==> src/rtl/bus_arbiter.sv <==
// Round-robin arbiter for the shared system bus: active-low request/grant per master,
// back-to-back handover with no preemption, and a one-shot flag when a tenure runs too long.
module bus_arbiter #(
  parameter int NUM_MASTERS = 4,
  parameter int OWNER_W     = 2,
  parameter int HOLD_LIMIT  = 256,
  parameter int CNT_W       = 9
) (
  input  logic                   clk,
  input  logic                   reset,
  input  logic [NUM_MASTERS-1:0] req_,
  output logic [NUM_MASTERS-1:0] grnt_,
  output logic [OWNER_W-1:0]     owner,
  output logic                   bus_busy,
  output logic                   hold_err
);

  typedef enum logic {IDLE, GRANTED} state_t;

  localparam logic [CNT_W-1:0] LIM    = CNT_W'(HOLD_LIMIT);
  localparam logic [CNT_W-1:0] LIM_M1 = CNT_W'(HOLD_LIMIT - 1);

  state_t                   state;
  logic [CNT_W-1:0]         hold_cnt;
  logic [NUM_MASTERS-1:0]   req, cand;
  logic                     owner_req, win_vld;
  logic [OWNER_W-1:0]       win;

  assign req       = ~req_;
  assign owner_req = req[owner];

  // The releasing owner is masked out, so it only competes again from the next
  // edge, and then as the last candidate in the scan.
  always_comb begin
    cand    = req;
    win     = '0;
    win_vld = 1'b0;
    if (state == GRANTED) cand[owner] = 1'b0;
    for (int i = 1; i <= NUM_MASTERS; i++) begin
      int idx;
      idx = (int'(owner) + i) % NUM_MASTERS;
      if (!win_vld && cand[idx[OWNER_W-1:0]]) begin
        win_vld = 1'b1;
        win     = OWNER_W'(idx);
      end
    end
  end

  always_ff @(posedge clk) begin
    if (reset) begin
      state    <= IDLE;
      grnt_    <= '1;
      owner    <= '0;
      bus_busy <= 1'b0;
      hold_err <= 1'b0;
      hold_cnt <= '0;
    end else begin
      hold_err <= 1'b0;
      case (state)
        IDLE: begin
          if (win_vld) begin
            state    <= GRANTED;
            owner    <= win;
            grnt_    <= ~(NUM_MASTERS'(1) << win);
            bus_busy <= 1'b1;
            hold_cnt <= '0;
          end
        end
        GRANTED: begin
          if (owner_req) begin
            // Saturating at the limit makes the pulse one-shot per tenure.
            if (HOLD_LIMIT != 0 && hold_cnt != LIM) begin
              hold_cnt <= hold_cnt + CNT_W'(1);
              if (hold_cnt == LIM_M1) hold_err <= 1'b1;
            end
          end else if (win_vld) begin
            owner    <= win;
            grnt_    <= ~(NUM_MASTERS'(1) << win);
            hold_cnt <= '0;
          end else begin
            state    <= IDLE;
            grnt_    <= '1;
            bus_busy <= 1'b0;
            hold_cnt <= '0;
          end
        end
        default: state <= IDLE;
      endcase
    end
  end

endmodule

==> config.mk <==
export PLATFORM = asap7
export DESIGN_NAME = bus_arbiter
export DESIGN_NICKNAME = d
export VERILOG_FILES = /design/src/rtl/bus_arbiter.sv
export SDC_FILE = /design/constraint.sdc
export NUM_CORES = 1
export LEC_CHECK = 0
export BUFFER_PORTS_ARGS = -buffer_cell BUFx2_ASAP7_75t_R
export CAP_MARGIN = 20
export CORE_UTILIZATION = 33
export CORNER = BC
export DETAILED_ROUTE_END_ITERATION = 6
export PLACE_DENSITY = 0.54
export SLEW_MARGIN = 20
export SYNTH_ARGS = -nofsm -noshare
export SYNTH_HDL_FRONTEND = slang
export SYNTH_SLANG_ARGS = --single-unit
export TNS_END_PERCENT = 100
==> constraint.sdc <==
# times in ps, capacitances in fF
create_clock -name clk -period 190 [get_ports clk]
set_input_delay 19 -clock clk [delete_from_list [all_inputs] [get_ports clk]]
set_output_delay 19 -clock clk [all_outputs]
set_load 0.5 [all_outputs]
==> run_results.csv, run 1 <==
group,metric,value,unit
global_route,grt_pass1_wl,565,um
timing,rsz0062_at_grt,"yes",
die,die_y,9.27,um
timing,period_needed,193,ps
routing,initialDrtViolationCount,25,
logic_synthesis,syn_nets,146,
worst_setup_path,critical_path.max_fanout,7,
final_layout,n_antenna_cell,0,
worst_hold_path,hold_depth,2,
worst_setup_path,end_kind,"flop",
logic_synthesis,synth_comb_area_leader,"compound AO/OA/AOI/OAI gates",
placement,place_area,21.4,um^2
logic_synthesis,ys_types,39,
run_status,outcome,"complete, but fails checks",
logic_synthesis,avgSynthCellArea,0.125,um^2
worst_setup_path,r2r_cells,8,
logic_synthesis,yosysSeqAreaShare,0.301,
pwr,p_comb_frac,0.416,
timing,fmax,5180,MHz
clocking,cts_tree,"done",
final_layout,final_common_cell,"BUFx3",
pwr,p_per_area,20100,nW/um^2
timing,fin_ws,-3.13,ps
timing,worst_pin_slew,49.1,ps
clocking,htreeDepth,1,
die,die_x,9.27,um
final_layout,fin_area,22.1,um^2
pwr,power.total,0.000445,W
routing,routed_wl,329,um
global_route,grt.overflow.total,0,
pwr,switching_share,0.337,
clocking,cts_buffers,3,
clocking,clockBufferDepth,2,
clocking,clockRootBuffer,"BUFx2",
placement,dpl.hpwl,265,um
logic_synthesis,synthFlopType,"DFFHQNx1",
final_layout,layout-drive-gt1-share,0.472,
routing,via_count,1366,
pwr,p_int,0.000295,W
logic_synthesis,ys_warn_count,1,
timing,hold_viol_final,0,
worst_setup_path,critPathArrivalTime,220,ps
timing,setup_viol,2,
die,io_pins,14,
die,die_area,85.9,um^2
worst_setup_path,ff2ff_setup_slack,-3,ps
logic_synthesis,synth-xor-area-share,0,
timing,relSlewSlack,0.847,
final_layout,final_core_util,0.435,
worst_hold_path,hp-class,"input pin to flop",
pwr,ir_drop,2.98,mV
final_layout,n_fill_cell,267,
final_layout,layout_common_cells,"24 x BUFx3, 18 x INVx1, 17 x DFFHQNx1",
routing,drt-pass1-iter-count,2,
worst_hold_path,hold_end,"hold_cnt[4]$_SDFFE_PP0P_",
final_layout,multi_input_area,10.7,um^2
routing,drc,0,
pwr,p_seq_frac,0.399,
job,cap_violations,0,
routing,viasPerCell,5.99,
routing,drtAntennaViolNets,0,
placement,port_buffers,13,
die,start_util,0.343,
logic_synthesis,synth_fa_ha_area_frac,0.00753,
logic_synthesis,synth-async-reset-ratio,0,
clocking,clkTransAtPathRegs,25,ps
worst_hold_path,min-delay-start,"reset",
pwr,leakagePower,14.5,nW
logic_synthesis,syn-instance-count,140,
timing,hold_slack,4.44,ps
clocking,clock_latency,34,ps
timing,skew,2.73,ps
logic_synthesis,synth-seq-cells,18,
pwr,p_switching,0.000150,W
final_layout,synthToLayoutAreaGrowth,26.8,%
final_layout,ff_latch_area,5.26,um^2
logic_synthesis,synth_compound_area_frac,0.328,
timing,fin_crit_sh,1.02,
worst_setup_path,cp.required,217,ps
logic_synthesis,netlist_area,17.4,um^2
global_route,grt_usage,0.0499,
timing,slew_viol_final,0,
pwr,clkPwrFrac,0.184,
logic_synthesis,synth-simple-area-share,0.270,
placement,place.gp.congestion,0.517,
die,coreArea,50.8,um^2
clocking,ctsHoldBuffers,0,
run_status,violations,"setup timing",
worst_setup_path,critPathLaunchType,"flop",
worst_setup_path,r2r-start,"owner[1]$_SDFFE_PP0P_",
worst_setup_path,reg2reg_to,"hold_cnt[1]$_SDFFE_PP0P_",
final_layout,nets,183,
worst_setup_path,path_class,"flop to flop",
global_route,grt_max_degree,14,
die,row_count,26,
clocking,clock-sinks,18,
global_route,first_global_vias,1329,
routing,wire_per_inst,1.44,um
==> synth_stat cells (2+ instances only) <==
cell / n / area, um^2
AND2x2: 4 / 0.350
DFFHQNx1: 18 / 5.25
AND5x1: 2 / 0.233
AND3x1: 3 / 0.262
AO21x1: 12 / 1.05
OR3x2: 2 / 0.204
OAI21x1: 6 / 0.700
AOI21x1: 4 / 0.467
OA31x2: 3 / 0.656
AND4x1: 3 / 0.306
AO32x1: 2 / 0.233
INVx1: 18 / 0.787
OR3x1: 3 / 0.262
OA211x2: 3 / 0.350
BUFx2: 3 / 0.219
OR4x2: 3 / 0.350
NAND2x1: 8 / 0.700
OA21x2: 8 / 0.816
OR4x1: 5 / 0.510
BUFx6f: 2 / 0.292
AO21x2: 2 / 0.204
AOI221x1: 2 / 0.408
NOR2x1: 8 / 0.700
==> what timing repair did <==
item | in CTS | in global routing
pin swaps | 3 | 12
gates resized for setup | 0 | 2
setup buffers | 3 | 0
endpoints found under the setup margin | 2 | 10
==> kinds of logic (layout without fill, tap and decap cells) <==
kind of cell | after synthesis | in the layout
compound gates | 47 | 47
simple gates | 47 | 47
buf+inv | 27 | 63
flops | 18 | 18
fa+ha+maj | 1 | 1
==> registers in the layout (all words and copies together), names as in the netlist <==
signal,cells
grnt_,4
bus_busy,1
state,1
hold_cnt,9
owner,2
hold_err,1
==> power by group through the flow <==
stage | Clock [W] | Combinational (W) | Sequential (W)
global route | 0.0000880 | 0.000194 | 0.000179
floorplan | 0 | 0.000127 | 0.000182
CTS | 0.0000840 | 0.000185 | 0.000177
global placement | 0 | 0.000172 | 0.000183
detailed placement | 0 | 0.000174 | 0.000183
finish | 0.0000820 | 0.000185 | 0.000178
==> per-stage QoR <==
stage / worst slack [ps] / cells / TNS [ps]
floorplan: -2.51 / 140 / -4.47
global placement: -4.63 / 221 / -8.40
detailed placement: -9.07 / 221 / -39.4
CTS: -3.09 / 228 / -5.31
global route: -8.54 / 228 / -26.9
finish: -3.13 / 228 / -4.77
==> worst max-delay path, cell delays in order (launching register included) <==
cell	delay, ps
DFFHQNx1	41
BUFx6f	18
AND2x4	14
AO21x1	18
AO21x2	23
OR3x2	31
BUFx3	16
OAI21x1	8
OA21x2	16
==> worst max-delay path by stage <==
stage	slack, ps	endpoint	start	cells after the start
after floorplan	-3	hold_cnt[5]$_SDFFE_PP0P_	owner[1]$_SDFFE_PP0P_	7
after global placement	-5	hold_cnt[5]$_SDFFE_PP0P_	owner[1]$_SDFFE_PP0P_	7
after detailed placement	-9	hold_cnt[5]$_SDFFE_PP0P_	owner[1]$_SDFFE_PP0P_	7
after CTS	-3	hold_cnt[1]$_SDFFE_PP0P_	owner[1]$_SDFFE_PP0P_	8
after global routing	-9	hold_cnt[1]$_SDFFE_PP0P_	owner[1]$_SDFFE_PP0P_	8
final	-3	hold_cnt[1]$_SDFFE_PP0P_	owner[1]$_SDFFE_PP0P_	8
==> cell type report <==
type                    count  area share
multi-input cells          95       0.486
flip-flops and latches     18       0.238
repair buffers             39       0.151
well taps                  52      0.0686
inverters                  20      0.0415
clock buffers               4      0.0152
==> layer usage <==
metal,share of wire,GRT usage,wire length (um)
M2,0.43,0.110,140
M6,0,0,0
M7,0,0,0
M4,0.052,0.0127,17
M5,0.033,0.0212,11
M3,0.49,0.0986,160
Power figures use the tool's default switching activity.
==> run 2: changes to the inputs <==
Settings changed: BUFFER_PORTS_ARGS -buffer_cell BUFx2_ASAP7_75t_R to -buffer_cell BUFx4_ASAP7_75t_R.
==> run 2 against run 1 <==
  * The run still ends with setup timing unresolved
  * First-iteration DRC count decreased by 32%
  * Clock skew barely moved
  * Die area stayed put
  * Sequential power about the same
  * Core utilization rose by 0.14 points
  * Non-clock buffer count down 3
  * Clock-buffer cell count unchanged
  * Combinational power is essentially flat
  * Register-to-register slack gained 3 ps
  * Clock power fell by 9.6%
  * Worst setup slack improved by 2.7 ps
  * Critical path depth did not move
  * Critical path type unchanged
  * Critical endpoint unchanged
  * Largest cell class unchanged
  * Largest power group unchanged
==> run_results.csv, run 2 (synthesis gave the netlist of run 1 again) <==
group,metric,value,unit
run_status,outcome,"complete, but fails checks",
run_status,violations,"setup timing",
routing,wire_per_inst,1.48,um
final_layout,nets,180,
routing,drtAntennaViolNets,0,
final_layout,n_antenna_cell,0,
global_route,first_global_vias,1282,
final_layout,layout-drive-gt1-share,0.462,
timing,fin_crit_sh,1.00,
worst_setup_path,end_kind,"flop",
clocking,htreeDepth,1,
final_layout,largest_register,"hold_cnt",
final_layout,n_fill_cell,254,
routing,drc,0,
final_layout,synthToLayoutAreaGrowth,27.3,%
routing,via_count,1352,
placement,place_area,21.2,um^2
worst_setup_path,path_class,"flop to flop",
placement,place.gp.congestion,0.517,
pwr,p_per_area,19900,nW/um^2
timing,fin_ws,-0.433,ps
worst_setup_path,critPathArrivalTime,217,ps
worst_setup_path,worst_path_largest_cell_delay,46,ps
clocking,clkTransAtPathRegs,24,ps
worst_setup_path,slowest_stage,"DFFHQNx1",
clocking,clock_latency,34,ps
die,die_y,9.27,um
routing,drt-pass1-iter-count,2,
worst_setup_path,critPathLaunchType,"flop",
final_layout,fin_area,22.2,um^2
clocking,clock-sinks,18,
global_route,grt.overflow.total,0,
placement,preCtsSetupSlack,-11.1,ps
placement,placedCellCount,215,
placement,port_buffers,13,
worst_setup_path,cp.required,217,ps
global_route,grt_max_degree,14,
clocking,clockBufferDepth,2,
die,coreArea,50.8,um^2
worst_hold_path,hp-class,"input pin to flop",
timing,fmax,5250,MHz
placement,dpl.hpwl,258,um
routing,dr_wl_m4,13,um
clocking,cts_tree,"done",
die,die_x,9.27,um
routing,m2Wirelength,142,um
timing,hold_slack,2.97,ps
final_layout,reg.largest.list,"hold_cnt x9, grnt_ x4, owner x2",
die,start_util,0.343,
clocking,ctsHoldBuffers,0,
routing,dr.max_layer_used,"M5",
pwr,leakagePower,14.9,nW
routing,initialDrtViolationCount,17,
timing,setup_viol,1,
clocking,cts_buffers,3,
routing,viasPerCell,6.01,
timing,hold_viol_final,0,
timing,slew_viol_final,0,
timing,worst_pin_slew,39.4,ps
worst_hold_path,hold_depth,2,
worst_setup_path,path_cells,"BUFx6f > INVx3 > AO21x1 > AO21x2 > OR3x2 > BUFx6f > OAI21x1 > OA21x2",
final_layout,ff_latch_area,5.26,um^2
worst_setup_path,critical_path.max_fanout,7,
pwr,power.total,0.000441,W
job,cap_violations,0,
timing,skew,2.71,ps
pwr,ir_drop,3.85,mV
die,io_pins,14,
final_layout,multi_input_area,10.7,um^2
worst_setup_path,r2r_cells,8,
final_layout,stdcell_count,225,
global_route,grt_usage,0.0495,
routing,m3RoutedLength,167,um
timing,period_needed,190,ps
worst_setup_path,path_delay_family,"compound AO/OA/AOI/OAI gates",
clocking,clockRootBuffer,"BUFx2",
global_route,grt_pass1_wl,563,um
routing,routed_wl,333,um
final_layout,final_common_cell,"BUFx3",
final_layout,largest_reg_flops,9,
worst_setup_path,worst_path_most_repeated_cell,"BUFx6f",
timing,relSlewSlack,0.877,
timing,rsz0062_at_grt,"yes",
die,die_area,85.9,um^2
worst_setup_path,path_buf_inv,3,
worst_setup_path,cp_num_cells,8,
die,row_count,26,
final_layout,layout_common_cells,"21 x BUFx3, 18 x INVx1, 17 x DFFHQNx1",
[run 2: changes by cell type in the layout (fill, tap and decap cells not counted), sizes merged]
cell	delta
BUF	-3
[run 2: final timing paths]
kind                            startpoint  slack (ps)                        to
setup / recovery     owner[1]$_SDFFE_PP0P_        -0.4  hold_cnt[1]$_SDFFE_PP0P_
hold reg to reg   hold_cnt[5]$_SDFFE_PP0P_          38  hold_cnt[5]$_SDFFE_PP0P_
hold / removal                       reset           3  hold_cnt[4]$_SDFFE_PP0P_
setup reg to reg     owner[1]$_SDFFE_PP0P_        -0.4  hold_cnt[1]$_SDFFE_PP0P_
[run 2: power by group]
part / switching, W / internal (W) / total (W)
clock network: 0.0000459 / 0.0000282 / 0.0000741
logic: 0.0000883 / 0.0000994 / 0.000188
registers: 0.0000129 / 0.000166 / 0.000179
[run 2: cell type report]
| class | count | area share |
|---|---|---|
| flip-flops and latches | 18 | 0.237 |
| multi-input cells | 95 | 0.484 |
| repair buffers | 36 | 0.156 |
| clock buffers | 4 | 0.0131 |
| inverters | 20 | 0.0414 |
| well taps | 52 | 0.0683 |
[run 2: what timing repair did]
item	in CTS	in global routing
setup buffers	5	1
gates resized for setup	1	1
endpoints found under the setup margin	4	8
pin swaps	4	6
gates cloned	0	0
[run 2: layer usage]
metal / track usage / vias to the layer above
M7: 0 / -
M3: 0.0990 / 38
M4: 0.0109 / 8
M1: - / 566
M6: 0 / 0
M2: 0.110 / 740
M5: 0.0207 / 0
[run 2: worst register-to-register path: stages (launching register included)]
cell and delay (ps):
DFFHQNx1 46, BUFx6f 19, INVx3 7, AO21x1 17, AO21x2 23, OR3x2 32, BUFx6f 16, OAI21x1 8
OA21x2 16
[run 2: through the flow]
stage	utilization	TNS, ps
after floorplan	-	-4.47
after global placement	0.418	-14.6
after detailed placement	0.418	-39.2
after CTS	0.435	0
after global routing	0.437	-20.9
final	0.437	-0.433
==> run 3: changes to the inputs <==
Settings changed: TNS_END_PERCENT 100 to 20.
==> run 3 against run 2 <==
  * The flow still finishes with violations (setup timing)
  * Via count fell by 1.2%
  * Sequential cell count did not move
  * First-iteration DRC count fell by 12%
  * Clock skew rose by 0.090 ps
  * Non-clock buffer count rose by 6
  * Worst setup slack got worse by 1.1 ps
  * Critical path type unchanged
  * Critical endpoint unchanged
  * Highest routed layer unchanged
==> run_results.csv, run 3 (synthesis gave the netlist of run 1 again) <==
group,metric,value,unit
run_status,outcome,"complete, but fails checks",
run_status,violations,"setup timing",
final_layout,nets,186,
routing,via_count,1336,
die,die_area,85.9,um^2
die,start_util,0.343,
worst_setup_path,critPathArrivalTime,218,ps
final_layout,synthToLayoutAreaGrowth,30.7,%
clocking,htreeDepth,1,
worst_setup_path,worst_path_largest_cell_delay,48,ps
timing,worst_pin_slew,40.6,ps
die,row_count,26,
timing,skew,2.80,ps
worst_setup_path,critical_path.max_fanout,5,
placement,dpl.hpwl,261,um
clocking,clkTransAtPathRegs,25,ps
worst_hold_path,hold_depth,2,
timing,fmax,5220,MHz
worst_setup_path,critPathLaunchType,"flop",
routing,wire_per_inst,1.44,um
pwr,leakagePower,15.6,nW
timing,setup_viol,4,
routing,initialDrtViolationCount,15,
final_layout,final_core_util,0.449,
clocking,cts_buffers,3,
worst_setup_path,cp.required,217,ps
routing,drtAntennaViolNets,0,
routing,drc,0,
timing,hold_viol_final,0,
worst_setup_path,end_kind,"flop",
clocking,clockBufferDepth,2,
timing,fin_ws,-1.56,ps
global_route,grt_max_degree,14,
clocking,clockRootBuffer,"BUFx2",
clocking,clock-sinks,18,
final_layout,largest_register,"hold_cnt",
worst_setup_path,ff2ff_setup_slack,-2,ps
timing,fin_crit_sh,1.01,
timing,slew_viol_final,0,
placement,placedCellCount,221,
global_route,first_global_vias,1268,
die,die_x,9.27,um
job,cap_violations,0,
placement,place.gp.congestion,0.535,
clocking,clock_latency,34,ps
worst_setup_path,slowest_stage,"DFFHQNx1",
final_layout,reg.largest.list,"hold_cnt x9, grnt_ x4, owner x2",
placement,port_buffers,13,
timing,relSlewSlack,0.873,
global_route,grt_usage,0.0494,
worst_hold_path,hp-class,"input pin to flop",
final_layout,stdcell_count,231,
pwr,ir_drop,3.19,mV
worst_setup_path,path_cells,"BUFx6f > NOR2x2 > AOI211x1 > AO21x2 > OR3x2 > BUFx3 > OAI21x1 > OA21x2",
worst_setup_path,path_class,"flop to flop",
final_layout,final_common_cell,"BUFx3",
die,io_pins,14,
final_layout,largest_reg_flops,9,
final_layout,layout-drive-gt1-share,0.475,
pwr,p_per_area,20000,nW/um^2
worst_setup_path,r2r_cells,8,
global_route,grt.overflow.total,0,
timing,period_needed,192,ps
final_layout,n_antenna_cell,0,
die,die_y,9.27,um
clocking,cts_tree,"done",
final_layout,n_fill_cell,253,
die,coreArea,50.8,um^2
routing,viasPerCell,5.78,
routing,drt-pass1-iter-count,2,
routing,routed_wl,333,um
final_layout,layout_common_cells,"25 x BUFx3, 18 x INVx1, 18 x DFFHQNx1",
global_route,grt_pass1_wl,552,um
timing,rsz0062_at_grt,"yes",
==> run 3: changes by cell type in the layout (fill, tap and decap cells not counted), sizes merged <==
cell / change
BUF: +6
==> run 3: cell type report <==
| class | count | area [um^2] | area share |
|---|---|---|---|
| repair buffers | 42 | 4.02 | 0.177 |
| flip-flops and latches | 18 | 5.25 | 0.230 |
| well taps | 52 | 1.52 | 0.0665 |
| inverters | 20 | 0.919 | 0.0403 |
| multi-input cells | 95 | 10.7 | 0.472 |
| clock buffers | 4 | 0.335 | 0.0147 |
==> run 3: worst max-delay path, delay by kind of cell, from the launching register on <==
family	cells	cell delay, ps
AOI/OAI and AO/OA	4	62
and+or+nand+nor	2	36
DFF	1	48
buffers and inverters	2	36
==> run 3: power breakdown <==
part           internal (W)  switching (W)  leakage (nW)
clock             0.0000341      0.0000484         0.217
combinational      0.000106      0.0000919          12.6
sequential         0.000165      0.0000106          2.79
total              0.000306       0.000151          15.6
==> run 3: final timing paths <==
check / startpoint / endpoint
setup reg to reg: owner[1]$_SDFFE_PP0P_ / hold_cnt[1]$_SDFFE_PP0P_
hold reg to reg: hold_cnt[5]$_SDFFE_PP0P_ / hold_cnt[5]$_SDFFE_PP0P_
hold / removal: reset / hold_cnt[4]$_SDFFE_PP0P_
setup / recovery: owner[1]$_SDFFE_PP0P_ / hold_cnt[1]$_SDFFE_PP0P_
==> run 3: what timing repair did <==
item                                    in CTS  in global routing
setup buffers                                5                  0
resized for setup                            2                  1
gates cloned                                 1                  0
endpoints found under the setup margin       8                 13
hold buffers                                 0                  0
pin swaps                                    8                  8
==> run 3: per-stage QoR <==
stage / hold slack (ps) / area, um^2 / setup slack (ps) / TNS (ps) / total power [W]
3_5_place_dp: 37.9 / 21.8 / -10.2 / -43.5 / 0.000364
4_1_cts: 3.16 / 22.7 / -1.17 / -1.52 / 0.000458
3_3_place_gp: 36.8 / 21.8 / -7.34 / -26.7 / 0.000364
6_report: 3.25 / 22.8 / -1.56 / -3.37 / 0.000457
5_1_grt: 2.66 / 22.8 / -6.30 / -39.9 / 0.000471
2_1_floorplan: 32.1 / 17.5 / -2.51 / -5.49 / 0.000306
==> run 3: per-layer routing <==
| layer | share of wire | up-vias | wire [um] | track usage |
|---|---|---|---|---|
| M7 | 0 | - | 0 | 0 |
| M6 | 0 | 0 | 0 | 0 |
| M5 | 0.027 | 0 | 9 | 0.0212 |
| M4 | 0.039 | 8 | 13 | 0.00992 |
| M3 | 0.51 | 41 | 169 | 0.100 |
| M2 | 0.42 | 709 | 141 | 0.108 |
| M1 | - | 578 | - | - |
